File: src/rtl/buffer_pkg.sv
// Shared constants and FSM encoding for the pattern-buffer load path.
package buffer_pkg;

  localparam int unsigned BUFFER_WIDTH = 8;
  localparam int unsigned BUFFER_SIZE  = 32;
  localparam int unsigned NO_BUFS      = 8;

  localparam logic [2:0] SEQ1ADR    = 3'd0;
  localparam logic [2:0] SEQ2ADR    = 3'd1;
  localparam logic [2:0] SEQCTRLADR = 3'd2;

  typedef enum logic [0:0] {
    IDLE  = 1'b0,
    SHIFT = 1'b1
  } state_e;

endpackage

File: src/rtl/rr_arbiter.sv
// Round-robin requester select; a locked packet pins the grant to its owner.
module rr_arbiter #(
  parameter int unsigned NO_REQ = 2,
  parameter int unsigned PTR_W  = 1
) (
  input  logic [NO_REQ-1:0] req,
  input  logic              lock,
  input  logic [PTR_W-1:0]  last,
  output logic [NO_REQ-1:0] gnt
);

  int idx;

  always_comb begin
    gnt = '0;
    idx = 0;
    if (lock) begin
      // The owner of a locked packet is always the most recently granted one.
      gnt[last] = req[last];
    end else begin
      for (int i = 1; i <= int'(NO_REQ); i++) begin
        idx = (int'(last) + i) % int'(NO_REQ);
        if (gnt == '0 && req[idx]) begin
          gnt[idx] = 1'b1;
        end
      end
    end
  end

endmodule

File: src/rtl/buffer_load_arbiter.sv
// Arbitrates byte writes from several requesters onto the serial buffer-bank port,
// exchanging each byte MSB-first and returning the byte shifted out of the bank.
module buffer_load_arbiter #(
  parameter int unsigned BUFFER_WIDTH = buffer_pkg::BUFFER_WIDTH,
  parameter int unsigned NO_REQ       = 2
) (
  input  logic                                sclk,
  input  logic                                rst,
  input  logic [NO_REQ-1:0]                   req_valid,
  output logic [NO_REQ-1:0]                   req_ready,
  input  logic [NO_REQ-1:0][2:0]              req_addr,
  input  logic [NO_REQ-1:0][BUFFER_WIDTH-1:0] req_data,
  input  logic [NO_REQ-1:0]                   req_last,
  output logic [NO_REQ-1:0]                   grant,
  output logic                                sin,
  output logic                                ssel,
  output logic [2:0]                          saddr,
  input  logic                                sout,
  output logic [BUFFER_WIDTH-1:0]             rd_data,
  output logic                                rd_valid,
  output logic                                busy
);

  import buffer_pkg::*;

  localparam int unsigned CntW = $clog2(BUFFER_WIDTH) + 1;
  localparam int unsigned PtrW = (NO_REQ > 1) ? $clog2(NO_REQ) : 1;

  localparam logic [0:0] StIdle  = IDLE;
  localparam logic [0:0] StShift = SHIFT;

  logic [0:0]              state_q;
  logic [CntW-1:0]         cnt_q;
  logic [BUFFER_WIDTH-1:0] sh_q;
  logic [2:0]              saddr_q;
  logic [NO_REQ-1:0]       grant_q;
  logic                    lock_q;
  logic [PtrW-1:0]         last_q;
  logic [BUFFER_WIDTH-1:0] rd_data_q;
  logic                    rd_valid_q;

  logic [NO_REQ-1:0] arb_gnt;
  logic [PtrW-1:0]   sel_idx;
  logic              accept;
  logic              shift_done;

  rr_arbiter #(
    .NO_REQ (NO_REQ),
    .PTR_W  (PtrW)
  ) u_rr_arbiter (
    .req  (req_valid),
    .lock (lock_q),
    .last (last_q),
    .gnt  (arb_gnt)
  );

  always_comb begin
    sel_idx = '0;
    for (int i = 0; i < int'(NO_REQ); i++) begin
      if (arb_gnt[i]) begin
        sel_idx = PtrW'(i);
      end
    end
  end

  assign req_ready  = (state_q == StIdle && !rst) ? arb_gnt : '0;
  assign accept     = |(req_valid & req_ready);
  assign shift_done = (state_q == StShift) && (cnt_q == CntW'(BUFFER_WIDTH - 1));

  // One register serves both directions: data leaves at the MSB while sout enters at the LSB.
  always_ff @(posedge sclk) begin
    if (rst) begin
      state_q    <= StIdle;
      cnt_q      <= '0;
      sh_q       <= '0;
      saddr_q    <= '0;
      grant_q    <= '0;
      lock_q     <= 1'b0;
      last_q     <= PtrW'(NO_REQ - 1);
      rd_data_q  <= '0;
      rd_valid_q <= 1'b0;
    end else begin
      rd_valid_q <= 1'b0;
      case (state_q)
        StIdle: begin
          if (accept) begin
            state_q <= StShift;
            cnt_q   <= '0;
            sh_q    <= req_data[sel_idx];
            saddr_q <= req_addr[sel_idx];
            grant_q <= arb_gnt;
            last_q  <= sel_idx;
            lock_q  <= !req_last[sel_idx];
          end
        end
        StShift: begin
          sh_q  <= {sh_q[BUFFER_WIDTH-2:0], sout};
          cnt_q <= cnt_q + CntW'(1);
          if (shift_done) begin
            state_q    <= StIdle;
            rd_data_q  <= {sh_q[BUFFER_WIDTH-2:0], sout};
            rd_valid_q <= 1'b1;
            if (!lock_q) begin
              grant_q <= '0;
            end
          end
        end
        default: state_q <= StIdle;
      endcase
    end
  end

  assign ssel     = (state_q == StShift);
  assign sin      = ssel & sh_q[BUFFER_WIDTH-1];
  assign saddr    = saddr_q;
  assign grant    = grant_q;
  assign busy     = ssel | lock_q;
  assign rd_data  = rd_data_q;
  assign rd_valid = rd_valid_q;

endmodule

File: config.mk
export PLATFORM = asap7
export DESIGN_NAME = buffer_load_arbiter
export DESIGN_NICKNAME = d
export VERILOG_FILES = /design/src/rtl/buffer_pkg.sv /design/src/rtl/rr_arbiter.sv /design/src/rtl/buffer_load_arbiter.sv
export SDC_FILE = /design/constraint.sdc
export NUM_CORES = 1
export LEC_CHECK = 0
export ABC_AREA = 1
export BUFFER_PORTS_ARGS = -buffer_cell BUFx4_ASAP7_75t_R
export CORE_ASPECT_RATIO = 2
export CORE_UTILIZATION = 45
export CORNER = TC
export DETAILED_ROUTE_END_ITERATION = 6
export GPL_ROUTABILITY_DRIVEN = 0
export HOLD_SLACK_MARGIN = 12.0
export PLACE_DENSITY_LB_ADDON = 0.05
export RECOVER_POWER = 25
export SLEW_MARGIN = 15
export SYNTH_ARGS = -nofsm -noshare
export SYNTH_HDL_FRONTEND = slang
export SYNTH_SLANG_ARGS = --single-unit
export TNS_END_PERCENT = 100
File: constraint.sdc
# times in ps, capacitances in fF
create_clock -name sclk -period 460 [get_ports sclk]
set_clock_uncertainty 15 [all_clocks]
set_input_delay 92 -clock sclk [delete_from_list [all_inputs] [get_ports sclk]]
set_output_delay 92 -clock sclk [all_outputs]
set_load 0.5 [all_outputs]
==> flow_metrics.py, run 1 <==
metrics = {
    "outcome": {
        "status": "finished, final reports clean",
    },
    "logic_synthesis": {
        "syn_avg_cell_area_um2": 0.115,
        "yosysWarnings": 1,
        "synth_cells": 210,
        "synth_comb_area_leader": "compound AO/OA/AOI/OAI gates",
        "synth_area_um2": 24.2,
        "synth_simple_gate_area_share_pct": 26.6,
        "synthXorXnorAreaFrac_pct": 0,
        "yosysSeqAreaShare_pct": 35.0,
        "ys.flop_type": "DFFHQNx1",
        "synthTopCellsByCount": "43 x INVx1, 32 x NAND2x1, 29 x DFFHQNx1, 18 x AOI21x1, 18 x OAI21x1",
        "synthTopCellsByArea": "DFFHQNx1 35%, NAND2x1 12%, AOI21x1 8.7%",
        "synth_compound_area_share_pct": 27.1,
        "yosysUniqueCellTypes": 22,
        "synth_top_cell_by_area": "DFFHQNx1",
        "async_reset_ff_share_pct": 0,
        "ys_ff_latch": 29,
        "synth-adder-area-share_pct": 0,
        "synth_most_common_cell": "INVx1",
        "syn_nets": 239,
        "synthDominantCellAreaShare_pct": 35.0,
    },
    "cts": {
        "cts_resized": 0,
        "cts_max_level": 2,
        "ctsLongestPathBuffers": 2,
        "cts_hold_buf": 0,
        "numCtsBuffers": 5,
        "clkTransAtPathRegs_ps": 29,
        "cts_tree": "done",
        "cts_setup_buffers": 0,
        "root_buffer": "BUFx2",
        "clkLatencyLatePin_ps": 51,
        "clock_sinks": 29,
    },
    "pwr": {
        "switching_share_pct": 28.5,
        "power_uw": 218,
        "pwr-share-seq_pct": 38.7,
        "vdd_ir_drop_max_mv": 5.12,
        "p_sw_uw": 62.1,
        "p_leak_nw": 28.3,
        "power_density_nw_per_um2": 6850,
        "p_clk_share_pct": 36.2,
        "comb_power_share_pct": 25.0,
        "cell_internal_pwr_uw": 156,
    },
    "drt": {
        "via_count": 1738,
        "firstDrtPassIters": 2,
        "drt-initial-drc-count": 5,
        "wl_per_cell_um": 1.34,
        "postRouteAntennaNets": 0,
        "wl_m2_um": 159,
        "wl_m4_um": 30,
        "via_per_inst": 5.20,
        "post-route-drc-count": 0,
        "wl_m3_um": 230,
        "wl_um": 448,
    },
    "worst_setup_path": {
        "critPathLaunch": "last_q$_SDFFE_PP1P_",
        "cp.arrival_ps": 262,
        "path_buf_inv": 1,
        "slowest_delay_ps": 80,
        "crit_fanout": 7,
        "endpoint_kind": "primary output",
        "path_class": "flip-flop to primary output",
        "timing.rr.start": "last_q$_SDFFE_PP1P_",
        "path_cells": "AND2x4 -> OAI21x1 -> NOR2x1 -> BUFx4",
        "start_kind": "flip-flop",
        "cp.required_ps": 353,
        "critPathTopFamily": "flip-flops",
        "crit_path_top_delay_cell": "DFFHQNx1",
    },
    "hold_path": {
        "min_from": "cnt_q[2]$_SDFFE_PP0P_",
        "hold_class": "flip-flop to flip-flop",
    },
    "die": {
        "die_h_um": 12.4,
        "rows": 38,
        "ios": 48,
        "dieArea_um2": 88.9,
        "core_area_um2": 52.6,
        "die_w_um": 7.18,
        "initial_core_util_pct": 46.0,
    },
    "global_route": {
        "grt_max_degree": 18,
        "grt_pass1_vias": 1803,
        "grt_pass1_wl_um": 770,
        "grt_overflow": 0,
        "grt_usage_pct": 6.77,
    },
    "sta": {
        "worstMarginPinSlew_ps": 112,
        "setup_viol": 0,
        "report.final.slew_viol_count": 0,
        "finalCritPeriodShare_pct": 80.3,
        "clock.fmax_mhz": 2710,
        "rsz0062_at_grt": "no",
        "period_needed_ps": 369,
        "finalSetupTns_ps": 0,
        "slew_headroom_pct": 64.9,
        "hold_viol": 0,
    },
    "final_layout": {
        "area_delta_synth_final_pct": 31.8,
        "finalNetCount": 286,
        "fin_util_pct": 60.6,
        "finalInstanceArea_um2": 31.9,
        "drive_gt1_share_pct": 31.4,
        "diodes": 0,
    },
    "placement": {
        "place_area_um2": 30.7,
        "hpwl_um": 351,
        "portBuffers": 47,
    },
    "flow_run": {
        "cap_violations": 0,
    },
}
==> final cells by class <==
| cell class | instances | area [um^2] |
|---|---|---|
| repair buffers | 50 | 5.06 |
| multi-input cells | 127 | 13.0 |
| flip-flops and latches | 29 | 8.46 |
| inverters | 44 | 1.95 |
| well taps | 76 | 2.22 |
| fillers | 343 | 20.8 |
| clock buffers | 8 | 1.21 |
==> state kept, by name, indices dropped and copies added, names as in the netlist <==
signal and count:
cnt_q 4, grant 2, last_q 1, lock_q 1
rd_data 8, rd_valid 1, saddr 3, sh_q 8
ssel 1
==> worst paths after layout <==
check,to,slack (ps),cells after the start
worst max-delay path,req_ready[1],91,4
worst min-delay path,cnt_q[2]$_SDFFE_PP0P_,38,1
worst max register to register,sh_q[3]$_SDFFE_PP0P_,140,7
worst min register to register,cnt_q[2]$_SDFFE_PP0P_,38,1
==> metal layers <==
metal  GRT usage [%]  vias to the layer above  part of all wire (%)
M1                 -                      741                     -
M2              13.1                      881                    35
M3              14.1                       82                    51
M4              2.57                       34                   6.7
M5              3.14                        0                   6.0
M6                 0                        0                     0
M7                 0                        -                     0
==> worst reg2reg max path: stages, from the launching register on <==
cell      delay (ps)
DFFHQNx1          80
AND2x4            36
OAI21x1           37
INVx3             25
OAI21x1           56
NAND2x2           35
NAND2x1           24
AOI21x1           11
==> power by group through the flow <==
stage | clock network [mW] | logic, mW | registers (mW)
after CTS | 0.0795 | 0.0552 | 0.0846
after global placement | 0 | 0.0547 | 0.0879
after global routing | 0.0816 | 0.0578 | 0.0848
after detailed placement | 0 | 0.0550 | 0.0878
after floorplan | 0 | 0.0424 | 0.0865
final | 0.0791 | 0.0546 | 0.0845
==> placed cells by master, fill, tap and decap left out, types with 2 or more instances in the layout <==
cell	instances
DFFHQNx1	29
AND3x1	5
BUFx4	47
OA211x2	2
AOI211x1	3
BUFx3	3
OA21x2	7
NAND3x1	2
BUFx2	5
NAND2x1	32
BUFx10	2
OAI21x1	18
NOR2x1	15
AO21x1	10
AND2x2	10
INVx1	43
AOI21x1	18
==> through the flow <==
step | hold slack, ps | std cells | setup slack (ps)
2_1_floorplan | 36.9 | 210 | 155
3_3_place_gp | 38.3 | 326 | 116
3_5_place_dp | 38.8 | 326 | 111
4_1_cts | 38.2 | 334 | 88.7
5_1_grt | 41.3 | 334 | 81.3
6_report | 38.2 | 334 | 90.7
==> cells by family after synthesis <==
family	after synthesis
AOI/OAI and AO/OA	58
DFF	29
buffers and inverters	54
and+or+nand+nor	69
No activity file was read; power rests on OpenSTA's default activity.
==> run 2, diff against run 1 <==
==> constraint.sdc (replaced) <==
# times in ps, capacitances in fF
create_clock -name sclk -period 360 [get_ports sclk]
set_clock_uncertainty 15 [all_clocks]
set_input_delay 72 -clock sclk [delete_from_list [all_inputs] [get_ports sclk]]
set_output_delay 72 -clock sclk [all_outputs]
set_load 0.5 [all_outputs]
==> flow_metrics.py, run 2 (synthesized netlist as in run 1, its figures left out) <==
metrics = {
    "outcome": {
        "status": "finished, final reports clean",
    },
    "drt": {
        "wl_um": 450,
        "drt-initial-drc-count": 8,
        "post-route-drc-count": 0,
        "via_per_inst": 5.22,
        "firstDrtPassIters": 2,
        "via_count": 1760,
        "postRouteAntennaNets": 0,
        "wl_per_cell_um": 1.34,
    },
    "worst_setup_path": {
        "slowest_delay_ps": 80,
        "timing.rr.start": "last_q$_SDFFE_PP1P_",
        "path_cells": "AND2x4 -> OAI21x1 -> NOR2x1 -> BUFx4",
        "cp.arrival_ps": 262,
        "critPathTopFamily": "flip-flops",
        "crit_path_top_delay_cell": "DFFHQNx1",
        "rrSetupSlack_ps": 47,
        "cp.required_ps": 273,
        "r2r_end": "sh_q[6]$_SDFFE_PP0P_",
        "path_buf_inv": 1,
        "start_kind": "flip-flop",
        "r2r_cells": 7,
        "path_class": "flip-flop to primary output",
        "endpoint_kind": "primary output",
        "crit_fanout": 7,
    },
    "cts": {
        "cts_tree": "done",
        "cts_hold_buf": 0,
        "numCtsBuffers": 5,
        "cts_max_level": 2,
        "root_buffer": "BUFx2",
        "clkLatencyLatePin_ps": 50,
        "ctsLongestPathBuffers": 2,
        "clkTransAtPathRegs_ps": 28,
        "clock_sinks": 29,
    },
    "final_layout": {
        "finalNonFillerCells": 337,
        "finalInstanceArea_um2": 31.7,
        "finalNetCount": 289,
        "final_common_cell": "BUFx4",
        "fill_cells": 339,
        "diodes": 0,
        "drive_gt1_share_pct": 32.6,
        "area_delta_synth_final_pct": 31.2,
        "layout_common_cells": "47 x BUFx4, 43 x INVx1, 32 x NAND2x1, 28 x DFFHQNx1",
    },
    "global_route": {
        "grt_usage_pct": 6.84,
        "grt_pass1_wl_um": 772,
        "grt_overflow": 0,
        "grt_pass1_vias": 1860,
        "grt_max_degree": 18,
    },
    "placement": {
        "place_area_um2": 30.9,
        "dp.cells": 329,
        "place_ws_ps": 50.8,
        "hpwl_um": 375,
        "portBuffers": 47,
    },
    "hold_path": {
        "min_to": "saddr[2]$_SDFFE_PP0P_",
        "min_from": "req_addr[5]",
        "hold_path_depth": 3,
        "hold_class": "input port to flip-flop",
    },
    "pwr": {
        "vdd_ir_drop_max_mv": 3.85,
        "comb_power_share_pct": 28.5,
        "p_sw_uw": 77.2,
        "power_density_nw_per_um2": 7840,
        "cell_internal_pwr_uw": 172,
        "p_clk_share_pct": 28.0,
        "pwr-share-seq_pct": 43.5,
        "switching_share_pct": 31.0,
        "p_leak_nw": 28.0,
    },
    "sta": {
        "slew_headroom_pct": 68.6,
        "setup_viol": 0,
        "holdWs_ps": 36.1,
        "rsz0062_at_grt": "no",
        "finalCritPeriodShare_pct": 96.9,
        "period_needed_ps": 349,
        "clock.fmax_mhz": 2870,
        "fin_ws_ps": 11.0,
        "hold_viol": 0,
        "worstMarginPinSlew_ps": 101,
        "report.final.slew_viol_count": 0,
        "finalSetupTns_ps": 0,
    },
    "die": {
        "initial_core_util_pct": 46.0,
        "dieArea_um2": 88.9,
        "rows": 38,
        "core_area_um2": 52.6,
        "die_w_um": 7.18,
        "ios": 48,
        "die_h_um": 12.4,
    },
    "flow_run": {
        "cap_violations": 0,
    },
}
## run 2: changes by cell type in the layout (fill, tap and decap cells not counted)
cell      change
DFFHQNx1      -1
BUFx10        -1
DFFHQNx2      +1
BUFx4f        +2
BUFx3         +3
BUFx24        -1
## run 2: metrics by stage
step / total power, mW / utilization, %
3_5_place_dp: 0.184 / 58.8
3_3_place_gp: 0.184 / 58.8
6_report: 0.249 / 60.3
4_1_cts: 0.250 / 60.3
5_1_grt: 0.257 / 60.3
2_1_floorplan: 0.165 / -
## run 2: how the worst max path moves through the flow
stage / startpoint / endpoint / cells past startpoint
after floorplan: rst / sh_q[0]$_SDFFE_PP0P_ / 7
after global placement: lock_q$_SDFFE_PP0P_ / sh_q[6]$_SDFFE_PP0P_ / 7
after detailed placement: lock_q$_SDFFE_PP0P_ / sh_q[3]$_SDFFE_PP0P_ / 7
after CTS: lock_q$_SDFFE_PP0P_ / req_ready[1] / 4
after global routing: last_q$_SDFFE_PP1P_ / req_ready[1] / 4
final: last_q$_SDFFE_PP1P_ / req_ready[1] / 4
## run 2: worst register-to-register path, stage delays in order, from the launching register on
cell	delay, ps
DFFHQNx1	80
AND2x4	36
OAI21x1	35
INVx3	23
OAI21x1	54
NAND2x2	32
NAND2x1	23
AOI21x1	11
## run 2: power groups by stage
stage               logic, mW  clock network, mW  registers (mW)
floorplan              0.0542                  0           0.111
global placement       0.0711                  0           0.112
detailed placement     0.0715                  0           0.112
global route           0.0748             0.0730           0.109
CTS                    0.0717             0.0702           0.108
finish                 0.0708             0.0697           0.108
## run 2: cell type report
class                   count  area, um^2  share of cell area (%)
inverters                  44        1.95                    6.16
multi-input cells         127        13.0                    40.9
flip-flops and latches     29        8.47                    26.7
repair buffers             53        5.32                    16.8
well taps                  76        2.22                    6.98
clock buffers               8       0.802                    2.53
## run 2: layer usage
layer | GRT usage [%] | wire (um)
M7 | 0 | 0
M2 | 13.2 | 156
M6 | 0 | 0
M5 | 2.91 | 24
M3 | 14.5 | 237
M4 | 2.52 | 32
## run 2: repair_timing
| action | CTS | global route |
|---|---|---|
| setup endpoints to repair | 0 | 1 |
| gates resized for setup | 0 | 1 |
| setup buffers | 0 | 0 |
==> run 3, diff against run 2 <==
--- a/config.mk
+++ b/config.mk
@@ -15,6 +15,7 @@
 export HOLD_SLACK_MARGIN = 12.0
 export PLACE_DENSITY_LB_ADDON = 0.05
 export RECOVER_POWER = 25
+export REMOVE_ABC_BUFFERS = 1
 export SLEW_MARGIN = 15
 export SYNTH_ARGS = -nofsm -noshare
 export SYNTH_HDL_FRONTEND = slang
==> flow_metrics.py, run 3 (synthesized netlist as in run 1, its figures left out) <==
metrics = {
    "sta": {
        "report.final.slew_viol_count": 0,
        "period_needed_ps": 332,
        "worstMarginPinSlew_ps": 100,
        "setup_viol": 0,
        "finalCritPeriodShare_pct": 92.3,
        "hold_viol": 0,
        "holdWs_ps": 37.5,
        "slew_headroom_pct": 68.7,
        "rsz0062_at_grt": "no",
        "clock.fmax_mhz": 3010,
    },
    "worst_setup_path": {
        "start_kind": "flip-flop",
        "slowest_delay_ps": 86,
        "path_cells": "NAND2x1 -> NOR2x1 -> BUFx4",
        "cp.required_ps": 273,
        "endpoint_kind": "primary output",
        "crit_path_top_delay_cell": "DFFHQNx1",
        "crit_fanout": 8,
        "rrSetupSlack_ps": 41,
        "path_class": "flip-flop to primary output",
        "cp.arrival_ps": 245,
    },
    "drt": {
        "via_count": 1697,
        "wl_per_cell_um": 1.24,
        "drt-initial-drc-count": 22,
        "postRouteAntennaNets": 0,
        "firstDrtPassIters": 2,
        "wl_um": 419,
        "via_per_inst": 5.04,
        "post-route-drc-count": 0,
    },
    "die": {
        "ios": 48,
        "rows": 38,
        "die_w_um": 7.18,
        "core_area_um2": 52.6,
        "dieArea_um2": 88.9,
        "initial_core_util_pct": 46.0,
        "die_h_um": 12.4,
    },
    "final_layout": {
        "final_common_cell": "BUFx4",
        "finalNetCount": 290,
        "diodes": 0,
        "layout_common_cells": "47 x BUFx4, 43 x INVx1, 32 x NAND2x1, 27 x DFFHQNx1",
        "drive_gt1_share_pct": 33.0,
        "fill_cells": 319,
        "area_delta_synth_final_pct": 30.6,
        "fin_util_pct": 60.0,
        "finalNonFillerCells": 337,
    },
    "placement": {
        "hpwl_um": 352,
        "dp.cells": 327,
        "portBuffers": 47,
    },
    "global_route": {
        "grt_overflow": 0,
        "grt_pass1_vias": 1856,
        "gr-max-usage-layer": "M3",
        "m4_usage_pct": 2.14,
        "grt_pass1_wl_um": 734,
        "grt_usage_pct": 6.42,
        "gr-usage-m3_pct": 13.8,
        "grt_max_degree": 17,
        "grt.m2_usage_pct": 12.5,
    },
    "pwr": {
        "power_density_nw_per_um2": 7330,
        "vdd_ir_drop_max_mv": 3.02,
        "p_leak_nw": 27.8,
    },
    "cts": {
        "clkLatencyLatePin_ps": 49,
        "root_buffer": "BUFx2",
        "numCtsBuffers": 5,
        "cts_tree": "done",
        "clkTransAtPathRegs_ps": 26,
        "clock_sinks": 29,
        "cts_max_level": 2,
        "ctsLongestPathBuffers": 2,
    },
    "hold_path": {
        "hold_class": "input port to flip-flop",
    },
    "flow_run": {
        "cap_violations": 0,
    },
    "outcome": {
        "status": "finished, final reports clean",
    },
}
## run 3: what timing repair did
action,in CTS,in global routing
hold buffers,0,0
setup buffers,0,3
gates resized for setup,0,2
setup endpoints to repair,0,1
## run 3: power by group
group / leakage, nW / internal (mW) / switching [mW] / total (mW)
combinational: 20.7 / 0.0324 / 0.0380 / 0.0703
sequential: 6.53 / 0.104 / 0.00499 / 0.109
clock: 0.546 / 0.0219 / 0.0299 / 0.0518
## run 3: per-layer routing
metal / vias to the layer above / routed length, um
M1: 748 / -
M2: 855 / 154
M6: 0 / 0
M4: 29 / 27
M7: - / 0
M5: 0 / 23
M3: 65 / 214
## run 3: path summary, 6_finish.rpt
check / to / cells past startpoint / from
worst max-delay path: req_ready[1] / 3 / ssel$_SDFF_PP0_
worst min-delay path: lock_q$_SDFFE_PP0P_ / 2 / rst
worst max register to register: sh_q[6]$_SDFFE_PP0P_ / 8 / last_q$_SDFFE_PP1P_
worst min register to register: cnt_q[2]$_SDFFE_PP0P_ / 1 / cnt_q[2]$_SDFFE_PP0P_
## run 3: cell type report
class / instances / area, um^2 / area share [%]
multi-input combinational: 127 / 13.0 / 41.1
sequential: 29 / 8.49 / 26.9
timing repair buffer: 54 / 5.41 / 17.1
tap: 76 / 2.22 / 7.01
inverter: 44 / 1.95 / 6.18
clock buffer: 7 / 0.554 / 1.75
## run 3: critical path: cells and delay by family, from the launching register on
kind          cells  cell delay [ps]
flops             1               86
simple gates      2               77
buf+inv           1               33
## run 3: per-stage QoR
step / area [um^2] / power (mW) / TNS (ps) / setup slack [ps]
floorplan: 23.4 / 0.161 / -10.8 / -3.23
global placement: 30.7 / 0.182 / 0 / 34.8
detailed placement: 30.7 / 0.183 / 0 / 28.9
CTS: 31.3 / 0.232 / 0 / 2.19
global route: 31.6 / 0.240 / 0 / 17.1
finish: 31.6 / 0.231 / 0 / 27.8
